`config.mk`:
```
export PLATFORM = ihp-sg13g2
export DESIGN_NAME = ram_sdp
export DESIGN_NICKNAME = d
export VERILOG_FILES = /design/src/rtl/ram_pkg.sv /design/src/rtl/ram_init_seq.sv /design/src/rtl/ram_sdp.sv
export SDC_FILE = /design/constraint.sdc
export NUM_CORES = 2
export LEC_CHECK = 0
export ABC_AREA = 1
export BUFFER_PORTS_ARGS = -buffer_cell sg13g2_buf_1
export CAP_MARGIN = 15
export CORE_ASPECT_RATIO = 1.1
export CORE_MARGIN = 22
export CORE_UTILIZATION = 30
export CTS_BUF_LIST = sg13g2_buf_8
export CTS_CLUSTER_DIAMETER = 60
export DETAILED_ROUTE_END_ITERATION = 7
export PLACE_DENSITY = 0.47
export SKIP_CTS_REPAIR_TIMING = 1
export SLEW_MARGIN = 20
export SYNTH_ARGS = -nofsm -noshare
export SYNTH_HDL_FRONTEND = slang
export SYNTH_SLANG_ARGS = --single-unit
```
`constraint.sdc`:
```
create_clock -name clk -period 3.8 [get_ports clk]
set_clock_uncertainty 0.2 [all_clocks]
set_input_delay 0.38 -clock clk [delete_from_list [all_inputs] [get_ports clk]]
set_output_delay 0.38 -clock clk [all_outputs]
set_load 0.05 [all_outputs]
```
`src/rtl/ram_pkg.sv`:
```
// Shared types and helpers for the simple-dual-port RAM family.
// be_merge works on a fixed maximum width; callers widen and truncate.
package ram_pkg;

    typedef enum logic {
        CLEAR = 1'b0,
        RUN   = 1'b1
    } ram_state_t;

    localparam int RDW_OLD    = 0;
    localparam int RDW_NEW    = 1;
    localparam int MAX_DATA_W = 1024;
    localparam int MAX_BE_W   = MAX_DATA_W / 8;

    function automatic logic [MAX_DATA_W-1:0] be_merge(
        input logic [MAX_DATA_W-1:0] old_word,
        input logic [MAX_DATA_W-1:0] new_word,
        input logic [MAX_BE_W-1:0]   be
    );
        logic [MAX_DATA_W-1:0] merged;
        merged = old_word;
        for (int k = 0; k < MAX_BE_W; k++) begin
            if (be[k]) begin
                merged[8*k +: 8] = new_word[8*k +: 8];
            end else begin
                merged[8*k +: 8] = old_word[8*k +: 8];
            end
        end
        return merged;
    endfunction

endpackage

```
`src/rtl/ram_init_seq.sv`:
```
// Post-reset clear sequencer: walks every address once in CLEAR, then parks in RUN.
module ram_init_seq
    import ram_pkg::*;
#(
    parameter int ADDR_W         = 8,
    parameter int DEPTH          = 2**ADDR_W,
    parameter bit CLEAR_ON_RESET = 1'b1
) (
    input  logic              clk,
    input  logic              rst,
    output logic              init_busy,
    output logic              clr_we,
    output logic [ADDR_W-1:0] clr_addr
);

    localparam logic [ADDR_W:0] LAST_ADDR   = (ADDR_W+1)'(DEPTH - 1);
    localparam ram_state_t      RESET_STATE = CLEAR_ON_RESET ? CLEAR : RUN;

    ram_state_t        state_r;
    ram_state_t        state_nxt_s;
    logic [ADDR_W-1:0] cnt_r;
    logic [ADDR_W-1:0] cnt_nxt_s;
    logic              busy_r;

    // State, counter and busy flag registers
    always_ff @(posedge clk or posedge rst) begin
        if (rst) begin
            state_r <= RESET_STATE;
            cnt_r   <= '0;
            busy_r  <= CLEAR_ON_RESET;
        end else begin
            state_r <= state_nxt_s;
            cnt_r   <= cnt_nxt_s;
            busy_r  <= (state_nxt_s == CLEAR);
        end
    end

    // Next-state and counter logic
    always_comb begin
        state_nxt_s = state_r;
        cnt_nxt_s   = cnt_r;
        case (state_r)
            CLEAR: begin
                if ({1'b0, cnt_r} == LAST_ADDR) begin
                    state_nxt_s = RUN;
                    cnt_nxt_s   = '0;
                end else begin
                    state_nxt_s = CLEAR;
                    cnt_nxt_s   = cnt_r + ADDR_W'(1);
                end
            end
            RUN: begin
                state_nxt_s = RUN;
                cnt_nxt_s   = '0;
            end
            default: begin
                state_nxt_s = RUN;
                cnt_nxt_s   = '0;
            end
        endcase
    end

    assign init_busy = busy_r;
    assign clr_we    = busy_r;
    assign clr_addr  = cnt_r;

endmodule

```
`src/rtl/ram_sdp.sv`:
```
// Simple-dual-port RAM with byte-lane writes, registered read with valid/err,
// selectable read-during-write policy and a post-reset clear sequencer.
module ram_sdp
    import ram_pkg::*;
#(
    parameter int DATA_W         = 8,
    parameter int ADDR_W         = 8,
    parameter int DEPTH          = 2**ADDR_W,
    parameter int RDW_MODE       = RDW_OLD,
    parameter bit CLEAR_ON_RESET = 1'b1
) (
    input  logic                clk,
    input  logic                rst,
    output logic                init_busy,
    input  logic                wr_en,
    input  logic [ADDR_W-1:0]   wr_addr,
    input  logic [DATA_W-1:0]   wr_data,
    input  logic [DATA_W/8-1:0] wr_be,
    input  logic                rd_en,
    input  logic [ADDR_W-1:0]   rd_addr,
    output logic [DATA_W-1:0]   rd_data,
    output logic                rd_valid,
    output logic                rd_err
);

    localparam int              BE_W    = DATA_W / 8;
    // One extra bit so DEPTH == 2**ADDR_W is representable and never flags.
    localparam logic [ADDR_W:0] DEPTH_W = (ADDR_W+1)'(DEPTH);

    logic [DATA_W-1:0] mem_r [DEPTH];
    logic              clr_we_s;
    logic [ADDR_W-1:0] clr_addr_s;
    logic              wr_ok_s;
    logic              rd_ok_s;
    logic              rd_in_range_s;
    logic [DATA_W-1:0] rd_old_s;
    logic [DATA_W-1:0] rd_word_s;

    ram_init_seq #(
        .ADDR_W         (ADDR_W),
        .DEPTH          (DEPTH),
        .CLEAR_ON_RESET (CLEAR_ON_RESET)
    ) u_init_seq (
        .clk       (clk),
        .rst       (rst),
        .init_busy (init_busy),
        .clr_we    (clr_we_s),
        .clr_addr  (clr_addr_s)
    );

    assign wr_ok_s       = wr_en && !init_busy && ({1'b0, wr_addr} < DEPTH_W);
    assign rd_ok_s       = rd_en && !init_busy;
    assign rd_in_range_s = ({1'b0, rd_addr} < DEPTH_W);
    assign rd_old_s      = mem_r[rd_addr];

    // Read word selection, including write-through forwarding when enabled
    always_comb begin
        rd_word_s = rd_old_s;
        if ((RDW_MODE == RDW_NEW) && wr_ok_s && (wr_addr == rd_addr)) begin
            rd_word_s = DATA_W'(be_merge(MAX_DATA_W'(rd_old_s),
                                         MAX_DATA_W'(wr_data),
                                         MAX_BE_W'(wr_be)));
        end else begin
            rd_word_s = rd_old_s;
        end
    end

    // Storage write port; the clear sequencer has priority over user writes
    always_ff @(posedge clk) begin
        if (clr_we_s) begin
            mem_r[clr_addr_s] <= '0;
        end else if (wr_ok_s) begin
            for (int k = 0; k < BE_W; k++) begin
                if (wr_be[k]) begin
                    mem_r[wr_addr][8*k +: 8] <= wr_data[8*k +: 8];
                end
            end
        end
    end

    // Registered read port; data and err hold when no read is accepted
    always_ff @(posedge clk or posedge rst) begin
        if (rst) begin
            rd_data  <= '0;
            rd_valid <= 1'b0;
            rd_err   <= 1'b0;
        end else if (rd_ok_s) begin
            rd_data  <= rd_in_range_s ? rd_word_s : '0;
            rd_valid <= 1'b1;
            rd_err   <= !rd_in_range_s;
        end else begin
            rd_valid <= 1'b0;
        end
    end

endmodule

```
==> out/metrics.yaml <==
clock_network:
  htree_num_levels: 6
  cts_root_buffer: "buf_8"
  cts_buffers: 383
  clk_latency_ps: 530
  cts.sinks: 2067
  clkTransAtPathRegs_ps: 30
  clockBufferDepth: 4
  cts_tree: "done"
setup_path:
  crit_path_start_kind: "primary input"
  critPathMaxStageDelay_ps: 400
  crit_buf_inv: 8
  crit_path_frequent_cell: "nand3_1"
  r2r_slack_ps: 530
  crit_start: "rd_addr[0]"
  critical-path-slowest-cell: "dlygate4sd3_1"
  cp_top_family: "buffers and inverters"
  cp.required_ps: 4010
  cp.arrival_ps: 3560
  worstSetupPathType: "in -> reg"
  reg2reg_from: "u_init_seq.clr_we$_DFF_PP1_"
  path_cells: "buf_1 > buf_4 > buf_1 > buf_1 > buf_1 > buf_1 > a21oi_1 > o21ai_1 > nand3_1 > nand3_1 > nand3_1 > nand3_1 > nand3_1 > nand3_1 > dlygate4sd3_1 > nand3_1 > dlygate4sd3_1 > nand2_1"
  crit_fanout: 8
  cp-end-kind: "register"
route:
  viasPerCell: 5.67
  drt_iter0_drc: 3842
  vias: 86700
  post-route-drc-count: 0
  route.final.wire_length_mm: 488
  ant_nets: 0
  dr.pass1.iters: 5
  wl_per_cell_microns: 31.9
synth:
  synth-seq-cells: 2067
  yosys-top-cells-area: "dfrbpq_1 (51%), o21ai_1 (11%), nand2_1 (10%)"
  netlist_area_sq_mm: 0.197
  ys_seq_area_share_pct: 51.4
  yosysWarnings: 1
  yosysUniqueCellTypes: 26
  netlist.area_leader.share_pct: 51.4
  synth_area_per_cell_sq_um: 16.2
  synth_top_area_cell: "dfrbpq_1"
  synthCells: 12200
placed_design:
  gp_congestion: 0.465
  placed_cells: 14700
  place_hpwl_mm: 372
  numPortBuffers: 38
sta:
  fin_crit_sh_pct: 88.2
  whs_ps: 85.0
  rsz0062_at_grt: "false"
  slew_viol_final: 0
  drv_fanout: 0
  slew_headroom_pct: 64.5
  finalSetupViolCount: 0
  hold_viol: 0
  tightest_slew_ps: 889
  timing.setup.tns_ps: 0
  fmax_ghz: 0.298
  fin_crit_ps: 3350
flow_run:
  drv_cap: 0
die:
  start_util_pct: 30.1
  fp.dieH_microns: 894
  core_sq_mm: 0.654
  die_area_sq_mm: 0.729
  die_w_microns: 816
  row_count: 224
  io_pins: 40
  tap_cells: 0
finish:
  layout.cells.non_filler: 15300
  multi_input_area_sq_mm: 0.0711
  area_growth_pct: 9.49
  final_common_cell: "nand2_1"
  fillCellCount: 43500
  layout.nets: 15100
  final_layout_size_suffix_gt1_share_pct: 6.64
  seqCellArea_sq_mm: 0.101
  final_cell_mix: "nand2_1 (2,844), o21ai_1 (2,388), dfrbpq_1 (2,067)"
grt:
  grt_pass1_vias: 87600
  grt_pass1_wl_mm: 695
  grt_antenna_before_repair: 12
  grt_max_degree: 9
  grt-ovfl-total: 0
  grt_use_total_pct: 8.31
power_and_ir_drop:
  leakagePower_uw: 28.0
  pwr_density_cell_mw_per_mm2: 215
  ir_drop_v: 0.0115
min_path:
  min_path_type: "reg -> reg"
  min_from: "mem_r[33][5]$_DFFE_PP_"
outcome:
  status: "finished, final reports clean"
==> cells in the mapped netlist (all sizes together) <==
cell,n
nor2b,4
nand3,1293
tielo,1
nor3,70
nand2,3059
nor2,308
nand2b,684
buf,1288
nand3b,139
a21oi,404
inv,448
dfrbpq,2067
o21ai,2388
a21o,8
and2,1
tiehi,1
==> kinds of logic after synthesis <==
family	synth area share (%)
AOI/OAI and AO/OA	12.9
buffers and inverters	12.4
DFF	51.4
other	0.00737
and+or+nand+nor	23.2
==> stage by stage <==
step / power [uW] / worst slack [ps] / utilization (%) / instance area, sq um
after detailed placement: 31600 / 358 / 31.3 / 204000
after CTS: 46500 / 578 / 33.0 / 215000
after global placement: 31600 / 334 / 31.3 / 204000
after global routing: 47600 / 348 / 33.0 / 216000
after floorplan: 30900 / 1940 / - / 212000
final: 46400 / 448 / 33.0 / 216000
==> path summary, 6_finish.rpt <==
path,cells past startpoint,end
min in group asynchronous,3,rd_valid$_DFF_PP0_
max in group asynchronous,4,rd_data[6]$_DFFE_PP0P_
hold / removal,2,mem_r[33][5]$_DFFE_PP_
hold reg to reg,2,mem_r[33][5]$_DFFE_PP_
setup reg to reg,11,mem_r[216][6]$_DFFE_PP_
setup / recovery,18,rd_data[0]$_DFFE_PP0P_
==> tightest hold or removal path, cell delays in order, from the launching register on <==
cell and delay (ps):
dfrbpq_1 180, nand2_1 40, o21ai_1 40
==> registers in the layout (all words and copies together) (netlist names) <==
register             cells
rd_valid                 1
u_init_seq.clr_we        1
mem_r                 2048
rd_data                  8
u_init_seq.state_r       1
u_init_seq.clr_addr      8
==> layer usage <==
metal   global-route usage (%)  wire, microns  vias to the layer above
Metal1                       -              -                    45600
Metal2                    19.2         249000                    40000
Metal3                    14.4         229000                     1121
Metal4                  0.0200           9960                       25
Metal5                  0.0137            332                        -
==> final cells by class <==
type                       instances  area share, %
antenna                            1        0.00253
clock buffer                     429           4.70
clock inverter                   125          0.444
inverter                         448           1.15
multi-input combinational       8358           33.0
sequential                      2067           47.0
tie                             2049           6.90
timing repair buffer            1812           6.83
==> power breakdown <==
group | switching, uW | internal [uW]
Combinational | 1360 | 497
Sequential | 3.83 | 29400
Clock | 6620 | 8480
Total | 7990 | 38400
Note: power is estimated with default switching activity, not from simulation.
